--- src/rtl/wb_write_queue.sv ---
// Purpose : queues writeback results and drives the register-file write port,
//           forwarding still-pending values to decode.
// Latency : result pushed at edge N appears on regwrite/write_* after edge N+1.
// Backpr. : in_ready drops when DEPTH entries are queued; wb_stall freezes the head.
//
// Ports:
//   clk, reset                       rising-edge clock, synchronous active-high reset
//   in_valid/in_ready/in_register/in_data   result handshake (writes to $0 are dropped)
//   wb_stall                         register-file write port busy, holds the queue head
//   regwrite/write_register/write_data      registered register-file write port
//   lookup_register_1/2              decode read addresses
//   fwd_hit_1/2, fwd_data_1/2        youngest pending value for each lookup
//   count                            queued entries, not counting the output stage
module wb_write_queue #(
    parameter int DEPTH = 4,
    parameter int AW    = 2
) (
    input  logic          clk,
    input  logic          reset,
    input  logic          in_valid,
    output logic          in_ready,
    input  logic [4:0]    in_register,
    input  logic [31:0]   in_data,
    input  logic          wb_stall,
    output logic          regwrite,
    output logic [4:0]    write_register,
    output logic [31:0]   write_data,
    input  logic [4:0]    lookup_register_1,
    input  logic [4:0]    lookup_register_2,
    output logic          fwd_hit_1,
    output logic          fwd_hit_2,
    output logic [31:0]   fwd_data_1,
    output logic [31:0]   fwd_data_2,
    output logic [AW:0]   count
);

    localparam logic [AW:0] FULL_CNT = (AW+1)'(DEPTH);

    // Queue storage. Address/data carry no reset; the valid bits qualify them.
    logic [4:0]       ent_reg_q [DEPTH];
    logic [31:0]      ent_dat_q [DEPTH];
    logic [DEPTH-1:0] ent_vld_q, ent_vld_d;

    logic [AW-1:0]    rd_ptr_q, rd_ptr_d;
    logic [AW-1:0]    wr_ptr_q, wr_ptr_d;
    logic [AW:0]      count_q,  count_d;

    // Output stage feeding the register file.
    logic             regwrite_q,       regwrite_d;
    logic [4:0]       write_register_q, write_register_d;
    logic [31:0]      write_data_q,     write_data_d;

    logic             accept;
    logic             push;
    logic             pop;

    assign in_ready = (count_q != FULL_CNT);
    assign accept   = in_valid && in_ready;
    // A $0 result completes its handshake but never occupies a slot.
    assign push     = accept && (in_register != 5'd0);
    // Pop only looks at the registered count, so an entry pushed into an empty
    // queue waits one edge before it can move to the output stage.
    assign pop      = (count_q != '0) && !wb_stall;

    // ------------------------------------------------------------------
    // Next-state logic
    // ------------------------------------------------------------------
    always_comb begin
        rd_ptr_d         = rd_ptr_q;
        wr_ptr_d         = wr_ptr_q;
        count_d          = count_q;
        ent_vld_d        = ent_vld_q;
        regwrite_d       = 1'b0;
        write_register_d = write_register_q;
        write_data_d     = write_data_q;

        if (push) begin
            wr_ptr_d            = wr_ptr_q + 1'b1;
            ent_vld_d[wr_ptr_q] = 1'b1;
        end

        // With 0 < count < DEPTH the pointers differ, so this clear never
        // collides with the set above.
        if (pop) begin
            rd_ptr_d            = rd_ptr_q + 1'b1;
            ent_vld_d[rd_ptr_q] = 1'b0;
            regwrite_d          = 1'b1;
            write_register_d    = ent_reg_q[rd_ptr_q];
            write_data_d        = ent_dat_q[rd_ptr_q];
        end

        if (push && !pop) begin
            count_d = count_q + 1'b1;
        end else if (pop && !push) begin
            count_d = count_q - 1'b1;
        end
    end

    // ------------------------------------------------------------------
    // Control and output-stage registers
    // ------------------------------------------------------------------
    always_ff @(posedge clk) begin
        if (reset) begin
            rd_ptr_q         <= '0;
            wr_ptr_q         <= '0;
            count_q          <= '0;
            ent_vld_q        <= '0;
            regwrite_q       <= 1'b0;
            write_register_q <= '0;
            write_data_q     <= '0;
        end else begin
            rd_ptr_q         <= rd_ptr_d;
            wr_ptr_q         <= wr_ptr_d;
            count_q          <= count_d;
            ent_vld_q        <= ent_vld_d;
            regwrite_q       <= regwrite_d;
            write_register_q <= write_register_d;
            write_data_q     <= write_data_d;
        end
    end

    // Entry payload: written on push only.
    always_ff @(posedge clk) begin
        if (push) begin
            ent_reg_q[wr_ptr_q] <= in_register;
            ent_dat_q[wr_ptr_q] <= in_data;
        end
    end

    // ------------------------------------------------------------------
    // Forwarding. The walk starts at the output stage (lowest priority) and
    // then visits entries oldest to youngest, so the last match seen is the
    // youngest pending write. The same-cycle in_data is deliberately ignored.
    // ------------------------------------------------------------------
    for (genvar k = 0; k < 2; k++) begin : g_fwd
        logic [4:0]  lk;
        logic        hit;
        logic [31:0] dat;

        assign lk = (k == 0) ? lookup_register_1 : lookup_register_2;

        always_comb begin
            logic [AW-1:0] idx;
            hit = 1'b0;
            dat = '0;
            idx = '0;
            if (regwrite_q && (write_register_q == lk)) begin
                hit = 1'b1;
                dat = write_data_q;
            end
            for (int i = 0; i < DEPTH; i++) begin
                idx = rd_ptr_q + AW'(i);
                if (ent_vld_q[idx] && (ent_reg_q[idx] == lk)) begin
                    hit = 1'b1;
                    dat = ent_dat_q[idx];
                end
            end
            // $0 is hard-wired in the register file; never forward it.
            if (lk == 5'd0) begin
                hit = 1'b0;
                dat = '0;
            end
        end
    end

    assign fwd_hit_1      = g_fwd[0].hit;
    assign fwd_data_1     = g_fwd[0].dat;
    assign fwd_hit_2      = g_fwd[1].hit;
    assign fwd_data_2     = g_fwd[1].dat;

    assign regwrite       = regwrite_q;
    assign write_register = write_register_q;
    assign write_data     = write_data_q;
    assign count          = count_q;

endmodule

--- config.mk ---
export PLATFORM = asap7
export DESIGN_NAME = wb_write_queue
export DESIGN_NICKNAME = d
export VERILOG_FILES = /design/src/rtl/wb_write_queue.sv
export SDC_FILE = /design/constraint.sdc
export NUM_CORES = 1
export LEC_CHECK = 0
export BUFFER_PORTS_ARGS = -buffer_cell BUFx2_ASAP7_75t_R
export CAP_MARGIN = 20
export CORE_AREA = 1 1 26.5 16.5
export CORNER = WC
export DETAILED_ROUTE_END_ITERATION = 16
export DIE_AREA = 0 0 27.5 17.5
export PLACE_DENSITY = 0.95
export SETUP_SLACK_MARGIN = 20.0
export SLEW_MARGIN = 20
export SYNTH_ARGS = -nofsm -noshare
export SYNTH_HDL_FRONTEND = slang
export SYNTH_SLANG_ARGS = --single-unit
--- constraint.sdc ---
# times in ps, capacitances in fF
create_clock -name clk -period 1680 [get_ports clk]
set_clock_uncertainty 10 [all_clocks]
set_input_delay 252 -clock clk [delete_from_list [all_inputs] [get_ports clk]]
set_output_delay 252 -clock clk [all_outputs]
set_load 1 [all_outputs]
==> results of run 1 <==
==> stage by stage <==
step                      area (µm²)  setup WS, ps
after global routing           261.5         262.9
after floorplan                250.1         707.0
after CTS                      259.3         300.3
after global placement         249.3         445.5
after detailed placement       249.8         428.9
final                          261.5         270.9
==> power by group through the flow <==
stage	clock, mW	sequential (mW)	combinational (mW)
3_5_place_dp	0	0.227	0.368
6_report	0.121	0.223	0.388
4_1_cts	0.120	0.224	0.371
5_1_grt	0.124	0.224	0.396
3_3_place_gp	0	0.226	0.361
2_1_floorplan	0	0.217	0.324
==> area by class of cell <==
cell class	count	area (µm²)	share of cell area
Multi-Input combinational cell	1596	163.3	0.6245
Tap cell	143	4.170	0.01595
Timing Repair Buffer	200	16.85	0.06446
Sequential cell	199	58.13	0.2223
Clock inverter	13	3.587	0.01372
Clock buffer	19	5.861	0.02242
Inverter	216	9.579	0.03663
==> flip-flops by register name (all words and copies together), names as in the netlist, named ones only <==
| name | flops |
|---|---|
| ent_dat_q | 128 |
| write_data | 32 |
| ent_reg_q | 20 |
| write_register | 5 |
| ent_vld_q | 4 |
| count | 3 |
| rd_ptr_q | 2 |
| wr_ptr_q | 2 |
| regwrite | 1 |
==> worst reg2reg max path, stage delays in order, from the launching register on <==
cell	delay, ps
DFFHQNx1	92
INVx1	45
NAND2x1	37
AND3x1	89
AND3x1	53
BUFx5	64
INVx2	119
BUFx2	99
AO221x1	65
INVx1	15
==> metal layers <==
| layer | wire, µm | vias up |
|---|---|---|
| M1 | - | 7698 |
| M2 | 2117 | 11040 |
| M6 | 54 | 0 |
| M3 | 2961 | 2815 |
| M5 | 277 | 69 |
| M4 | 1932 | 418 |
| M7 | 0 | - |
==> cells in the mapped netlist, types with 10 or more instances <==
| library cell | n | area, µm² |
|---|---|---|
| AND2x2 | 177 | 15.48 |
| AND3x1 | 24 | 2.100 |
| AND5x1 | 14 | 1.633 |
| AO21x1 | 333 | 29.13 |
| AO221x1 | 21 | 3.062 |
| AO22x1 | 31 | 4.068 |
| AOI21x1 | 32 | 3.732 |
| AOI221x1 | 15 | 3.062 |
| AOI22x1 | 18 | 2.624 |
| BUFx2 | 207 | 15.09 |
| BUFx3 | 20 | 1.750 |
| DFFHQNx1 | 199 | 58.03 |
| INVx1 | 215 | 9.404 |
| NAND2x1 | 212 | 18.55 |
| NOR2x1 | 151 | 13.21 |
| NOR3x1 | 37 | 5.934 |
| OA211x2 | 171 | 19.95 |
| OA21x2 | 132 | 13.47 |
| OA221x2 | 10 | 2.333 |
| OAI21x1 | 26 | 3.033 |
| OR3x1 | 77 | 6.736 |
| OR4x1 | 43 | 4.389 |
| XNOR2x2 | 28 | 4.491 |
==> kinds of logic after synthesis <==
| logic type | count (synthesis) |
|---|---|
| XOR/XNOR | 32 |
| AO/OA/AOI/OAI | 806 |
| flip-flops | 199 |
| AND/OR/NAND/NOR | 758 |
| buffers and inverters | 456 |
==> worst paths after layout <==
path | start | endpoint
setup reg to reg | count[2] | ent_vld_q[0]
hold reg to reg | ent_dat_q[0][7] | ent_dat_q[0][7]
setup / recovery | rd_ptr_q[1] | fwd_data_1[9]
hold / removal | ent_dat_q[0][7] | ent_dat_q[0][7]
==> out/results.txt, run 1 <==
Status -> finished, final reports clean
Die Footprint -> 481.3 µm²
Max cap viols -> 0
Startpoint Class -> register
Dpl cells -> 2344
Starting DRT DRC Count -> 806
Busiest metal layer after global routing -> M2
Most frequent cells in the layout -> AO21x1 (332), NAND2x1 (212), INVx1 (210), DFFHQNx1 (195), AND2x2 (177)
Global routing usage on M3 -> 0.2975
Maximum clock rate -> 709.7 MHz
CTS tree -> built
Die H -> 17.50 µm
Largest family of logic cells by synthesized area -> compound AO/OA/AOI/OAI gates
H-tree levels -> 4
Commonest non-fill, non-tap cell in the layout -> AO21x1
Post-synthesis async set-or-reset flop share -> 0
Max-slew violations -> 0
Power Total -> 0.7317 mW
Crit Path Category -> register to output port
Sequential power share -> 0.304
Syn_nets -> 2302
Initial core utilization -> 0.6390
Worst slew margin -> 0.1744
Worst path cell trace -> INVx5 > BUFx2 > AND2x2 > AO21x1 > OR4x1 > NOR3x1 > OA21x2 > AO22x1 > OA21x2 > BUFx2
Routed WL -> 7.344 mm
Min Tclk post-route -> 1409 ps
Seq/Total Area, Yosys -> 0.2320
# fillers -> 1706
Setup TNS -> 0 ps
Mapped Area -> 250.1 µm²
Hpwl dp -> 5.283 mm
First-pass GRT wire length -> 10.58 mm
# setup viols final -> 0
Hold/Removal Path Class -> register to register
Syn_area_per_cell -> 0.1111 µm²
Area Growth Syn to Fin -> 4.541%
Largest net degree at the start of global routing -> 103
Synthesized-area fraction occupied by adder cells -> 0
Gpl congestion -> 0.7220
Compound-Gate Fraction of Synth Area -> 0.3499
Vias in the first global route -> 18470
Netlist cell types -> 41
Clock-pin slew on the worst setup and hold paths -> 26 ps
Root buffer cell -> BUFx8
Arrival time of the worst setup path -> 1147 ps
Final Util -> 0.6680
Critical-path top delay cell -> DFFHQNx3
DRT antenna net count -> 0
Largest delay share family, worst path -> compound AO/OA/AOI/OAI gates
Postcts setup bufs -> 0
Overflow after GRT -> 0
Unrepaired setup endpoints after global routing -> false
Xor/xnor cell area share of the yosys netlist -> 0.02052
CP Depth -> 10
Routed wire length per instance -> 3.078 µm
Nets -> 2281
Internal -> 0.4254 mW
TritonCTS Buffers -> 17
Hold path depth -> 2
Peak VDD IR -> 1403 µV
Crit path max fanout -> 80
Clock tree buffer depth -> 2
Worst skew pair latency -> 127 ps
Pleak -> 3396 nW
Tightest Pin Transition -> 264.2 ps
M2 usage -> 0.4013
CP endpoint kind -> output port
I/O Buffers -> 158
Gate power share -> 0.530
Hold_ws -> 98.48 ps
CP required -> 1418 ps
PwrDens -> 2798 nW/µm²
Ys flop type -> DFFHQNx1
Post-CTS resize count -> 0
Worst Path Buf+Inv -> 3
Antenna cells -> 0
YS warnings -> 1
CTS Hold Buffers Added -> 0
Yosys reg bits -> 199
Post-Syn Instances -> 2251
Fin crit share -> 0.8387
Worst R2R Path Depth -> 9
Layout cell share with drive strength beyond 1 -> 0.3482
Crit-path max cell delay -> 178 ps
Switching share of total power -> 0.4139
Switching power -> 0.3028 mW
Final Non-Filler Cells -> 2386
GRT Util Overall -> 0.1767
Clk pwr share -> 0.166
Via/cell ratio -> 9.236
Core area -> 391.4 µm²
# DRC -> 0
Final hold vios -> 0
Io pins -> 159
FF-to-FF setup slack -> 969 ps
Die width -> 27.50 µm
CTS sink cnt -> 199
Simple-gate share of the synthesized area -> 0.2824
GR Util M4 -> 0.1379
Routed vias -> 22040
Row cnt -> 57
Pre-Repair DR Iteration Count -> 5
Note: power is estimated with default switching activity, not from simulation.
==> inputs of run 2 (changes only) <==
--- a/config.mk
+++ b/config.mk
@@ -7,11 +7,11 @@
 export LEC_CHECK = 0
 export BUFFER_PORTS_ARGS = -buffer_cell BUFx2_ASAP7_75t_R
 export CAP_MARGIN = 20
-export CORE_AREA = 1 1 26.5 16.5
+export CORE_AREA = 1 1 27.1 16.9
 export CORNER = WC
 export DETAILED_ROUTE_END_ITERATION = 16
-export DIE_AREA = 0 0 27.5 17.5
-export PLACE_DENSITY = 0.95
+export DIE_AREA = 0 0 28.1 17.9
+export PLACE_DENSITY = 0.93
 export SETUP_SLACK_MARGIN = 20.0
 export SLEW_MARGIN = 20
 export SYNTH_ARGS = -nofsm -noshare
==> constraint.sdc (replaced) <==
# times in ps, capacitances in fF
create_clock -name clk -period 1310 [get_ports clk]
set_clock_uncertainty 10 [all_clocks]
set_input_delay 196.5 -clock clk [delete_from_list [all_inputs] [get_ports clk]]
set_output_delay 196.5 -clock clk [all_outputs]
set_load 1 [all_outputs]
==> run 2 against run 1 <==
Largest power group unchanged. Worst hold slack improved by 0.25 ps. Sequential power rose by 30%. First-iteration DRC count rose by 2.1%. Power rose by 29%. Critical endpoint is now fwd_data_2[12]. Clock power rose by 32%. Sequential share of layout area fell by 0.11 points. Sequential cell count did not move.
==> out/results.txt, run 2 (synthesized netlist as in run 1, its figures left out) <==
Status -> finished, final reports clean
Final WS setup -> 39.60 ps
Crit-path max cell delay -> 190 ps
Startpoint Class -> register
Final hold vios -> 0
Max-slew violations -> 0
Root buffer cell -> BUFx8
Critical-path top delay cell -> DFFHQNx3
CTS sink cnt -> 199
Crit path max fanout -> 48
Crit path top cell by count -> BUFx3
Min-delay src -> ent_dat_q[2][31]
Max FFs per register -> 128
Final Util -> 0.6447
Antenna cells -> 0
DRT antenna net count -> 0
Pleak -> 3426 nW
Starting DRT DRC Count -> 823
FF-to-FF setup slack -> 602 ps
Routed M3 length -> 3.079 mm
Dpl cells -> 2355
GRT Util Overall -> 0.1703
Pre-Repair DR Iteration Count -> 5
Post-CTS resize count -> 0
H-tree levels -> 4
Most frequent cells in the layout -> AO21x1 (332), NAND2x1 (212), INVx1 (210), DFFHQNx1 (195)
CP required -> 1104 ps
Largest Register -> ent_dat_q
M2 WL -> 2.200 mm
PwrDens -> 3592 nW/µm²
Hpwl dp -> 5.441 mm
Worst R2R Path Depth -> 9
Io pins -> 159
First-pass GRT wire length -> 10.70 mm
TritonCTS Buffers -> 17
Cell area after placement -> 250.3 µm²
Final Non-Filler Cells -> 2397
Nets -> 2289
Routed WL -> 7.503 mm
# fillers -> 1881
# setup viols final -> 0
Hold path depth -> 2
Hold/Removal Path Class -> register to register
# DRC -> 0
Worst slew margin -> 0.1689
I/O Buffers -> 158
Core area -> 407.6 µm²
Peak VDD IR -> 2007 µV
Die H -> 17.90 µm
Min Tclk post-route -> 1270 ps
Die width -> 28.10 µm
R2R Path Start -> count[2]
Register area -> 58.13 µm²
CTS tree -> built
Setup TNS -> 0 ps
Unrepaired setup endpoints after global routing -> false
Hold EP -> ent_dat_q[2][31]
Hold_ws -> 98.73 ps
Worst skew pair latency -> 124 ps
M4 routed WL -> 1.948 mm
Worst slack, placed -> 189.4 ps
Fin crit share -> 0.9698
Row cnt -> 58
Maximum clock rate -> 787.2 MHz
Largest net degree at the start of global routing -> 87
CP endpoint kind -> output port
Max cap viols -> 0
Arrival time of the worst setup path -> 1064 ps
Worst path cell trace -> BUFx3 > BUFx3 > OA211x2 > OR3x1 > AOI22x1 > OA211x2 > INVx1 > BUFx3 > OR3x1 > AND5x1 > BUFx2
Commonest non-fill, non-tap cell in the layout -> AO21x1
Clock-pin slew on the worst setup and hold paths -> 24 ps
Via/cell ratio -> 9.225
CTS Hold Buffers Added -> 0
Largest delay share family, worst path -> buffers and inverters
Power Total -> 0.9440 mW
Routed vias -> 22110
Layout cell share with drive strength beyond 1 -> 0.3505
Vias in the first global route -> 18470
Gpl congestion -> 0.6875
Postcts setup bufs -> 0
Area Growth Syn to Fin -> 5.066%
Crit Path Category -> register to output port
Die Footprint -> 503.0 µm²
Worst r2r dst -> ent_vld_q[2]
Clock tree buffer depth -> 2
Initial core utilization -> 0.6136
Design Area, Final -> 262.8 µm²
Overflow after GRT -> 0
Tightest Pin Transition -> 266.0 ps
Routed wire length per instance -> 3.130 µm
Worst Path Buf+Inv -> 5
Multi-input logic area -> 163.3 µm²
==> run 2: worst max path at each step <==
stage	slack, ps	from	to	depth (start not counted)
CTS	60	rd_ptr_q[0]	fwd_data_2[4]	11
floorplan	448	lookup_register_1[1]	fwd_data_1[10]	10
global route	24	rd_ptr_q[0]	fwd_data_2[1]	11
detailed placement	189	rd_ptr_q[0]	fwd_data_2[4]	11
global placement	203	rd_ptr_q[0]	fwd_data_2[1]	11
finish	40	rd_ptr_q[0]	fwd_data_2[12]	11
==> run 2: layer usage <==
| layer | part of all wire | GRT usage |
|---|---|---|
| M7 | 0 | 0 |
| M2 | 0.29 | 0.3972 |
| M4 | 0.26 | 0.1197 |
| M6 | 0.0051 | 0.002790 |
| M5 | 0.031 | 0.03370 |
| M3 | 0.41 | 0.2905 |
==> run 2: power breakdown <==
group,leakage [nW],internal (mW),switching [mW]
sequential,593,0.227,0.0619
clock,171,0.0844,0.0756
combinational,2660,0.236,0.256
total,3430,0.547,0.393
==> run 2: worst reg2reg max path: stages (launching register included) <==
cell and delay (ps):
DFFHQNx1 92, INVx1 42, NAND2x1 34, AND3x1 88
AND3x1 52, BUFx5 77, INVx1 121, BUFx2 94
AO221x1 58, INVx1 15
==> run 2: layout make-up <==
cell class / instances / share of cell area
clock buffer: 18 / 0.02186
clock inverter: 14 / 0.01659
inverter: 216 / 0.03645
multi-input combinational: 1596 / 0.6214
sequential: 199 / 0.2212
tap: 146 / 0.01620
timing repair buffer: 208 / 0.06630
==> inputs of run 3 (changes only) <==
--- a/config.mk
+++ b/config.mk
@@ -7,11 +7,12 @@
 export LEC_CHECK = 0
 export BUFFER_PORTS_ARGS = -buffer_cell BUFx2_ASAP7_75t_R
 export CAP_MARGIN = 20
-export CORE_AREA = 1 1 27.1 16.9
+export CORE_AREA = 1 1 35.7 22.1
 export CORNER = WC
 export DETAILED_ROUTE_END_ITERATION = 16
-export DIE_AREA = 0 0 28.1 17.9
-export PLACE_DENSITY = 0.93
+export DIE_AREA = 0 0 36.7 23.1
+export GPL_TIMING_DRIVEN = 0
+export PLACE_DENSITY = 0.63
 export SETUP_SLACK_MARGIN = 20.0
 export SLEW_MARGIN = 20
 export SYNTH_ARGS = -nofsm -noshare
==> run 3 against run 2 <==
Maximum frequency rose by 24%. Worst hold slack improved by 0.19 ps. Combinational power rose by 5.5%. Sequential cell count did not move. Non-clock buffer count rose by 183. Die area rose by 69%. Routed wire length rose by 18%. Sequential power barely moved. Sequential share of layout area fell by 1.1 points. Final area rose by 5.2%.
==> out/results.txt, run 3 (synthesized netlist as in run 1, its figures left out) <==
Status -> finished, final reports clean
Die H -> 23.10 µm
Pre-Repair DR Iteration Count -> 4
Largest net degree at the start of global routing -> 21
Starting DRT DRC Count -> 567
Post-CTS resize count -> 0
Clock-pin slew on the worst setup and hold paths -> 23 ps
Unrepaired setup endpoints after global routing -> false
Vias in the first global route -> 18840
Internal -> 0.5641 mW
Clock tree buffer depth -> 2
Postcts setup bufs -> 0
Routed M3 length -> 3.486 mm
Final hold vios -> 0
Max cap viols -> 0
Hpwl dp -> 7.424 mm
Routed wire length per instance -> 3.374 µm
Max-slew violations -> 0
Antenna cells -> 0
TritonCTS Buffers -> 17
CTS tree -> built
GRT Util Overall -> 0.1212
Pleak -> 3704 nW
Tightest Pin Transition -> 172.5 ps
Core area -> 720.7 µm²
Min Tclk post-route -> 1024 ps
CP endpoint kind -> output port
Hold/Removal Path Class -> register to register
Worst slew margin -> 0.4608
Die Footprint -> 847.8 µm²
Setup TNS -> 0 ps
Gate power share -> 0.538
Clk pwr share -> 0.162
Io pins -> 159
# DRC -> 0
CP required -> 1104 ps
Switching share of total power -> 0.4131
Peak VDD IR -> 1412 µV
Most frequent cells in the layout -> BUFx2 (358), AO21x1 (333), INVx1 (215), NAND2x1 (212), DFFHQNx1 (199)
Switching power -> 0.3996 mW
M2 WL -> 3.511 mm
Row cnt -> 77
Area Growth Syn to Fin -> 10.53%
I/O Buffers -> 151
Initial core utilization -> 0.3470
Maximum clock rate -> 976.8 MHz
M4 routed WL -> 1.648 mm
Crit path max fanout -> 10
Arrival time of the worst setup path -> 817 ps
Startpoint Class -> register
Power Total -> 0.9675 mW
PwrDens -> 3500 nW/µm²
Routed WL -> 8.863 mm
DRT antenna net count -> 0
Fin crit share -> 0.7815
CTS sink cnt -> 199
Sequential power share -> 0.300
Gpl congestion -> 0.6524
Crit Path Category -> register to output port
First-pass GRT wire length -> 12.27 mm
Max FFs per register -> 128
Nets -> 2472
Root buffer cell -> BUFx8
CTS Hold Buffers Added -> 0
Layout cell share with drive strength beyond 1 -> 0.3952
# setup viols final -> 0
Routed vias -> 22840
Overflow after GRT -> 0
H-tree levels -> 4
Largest Register -> ent_dat_q
Worst skew pair latency -> 125 ps
Commonest non-fill, non-tap cell in the layout -> BUFx2
Via/cell ratio -> 8.694
Die width -> 36.70 µm
run 3: changes by cell type in the layout (fill, tap and decap cells not counted), sizes merged:
cell | before | now
BUF | 226 | 411
CKINVDC | 11 | 9
run 3: through the flow:
stage               utilization  worst slack (ps)  hold slack [ps]  cells  area, µm²
finish                   0.3836             286.3            98.92   2627      276.5
global route             0.3836             260.7            95.08   2627      276.5
CTS                      0.3836             294.0            93.76   2627      276.5
detailed placement       0.3701             331.0            99.13   2595      266.8
global placement         0.3701             334.0            98.07   2595      266.8
floorplan                     -             448.0            91.13   2251      250.1
run 3: routing by layer:
layer  global-route usage  vias to the layer above  share of wire
M2                 0.3098                    12200           0.40
M1                      -                     8080              -
M3                 0.2009                     2335           0.39
M6                      0                        0         0.0012
M5                0.01830                       10          0.023
M4                0.06878                      215           0.19
M7                      0                        -              0
run 3: final timing paths:
kind                   startpoint  slack [ps]  cells after the start         endpoint
setup / recovery         register         286                     12    fwd_data_2[5]
hold / removal    ent_dat_q[0][4]          99                      2  ent_dat_q[0][4]
setup reg to reg      rd_ptr_q[0]         707                     10     ent_vld_q[3]
hold reg to reg   ent_dat_q[0][4]          99                      2  ent_dat_q[0][4]
run 3: power groups by stage:
stage               clock (mW)  combinational [mW]  sequential (mW)
floorplan                    0               0.415            0.278
global placement             0               0.503            0.292
detailed placement           0               0.509            0.293
finish                   0.156               0.521            0.291
global route             0.161               0.538            0.292
CTS                      0.157               0.510            0.288
run 3: cell type report:
class | count | area (µm²)
buffer | 240 | 19.35
clock buffer | 20 | 6.299
multi-input combinational | 1596 | 163.3
clock inverter | 12 | 3.397
sequential | 199 | 58.03
inverter | 216 | 9.462
timing repair buffer | 151 | 11.01
fill | 3523 | 444.3
tap | 193 | 5.628
run 3: worst max-delay path, cell delays in order, from the launching register on:
cell,delay (ps)
DFFHQNx1,110
INVx1,36
BUFx3,55
AOI211x1,63
OR3x1,59
AOI22x1,32
AND4x1,51
BUFx3,45
BUFx3,60
NOR3x1,33
OR4x1,68
AND4x1,37
BUFx2,36
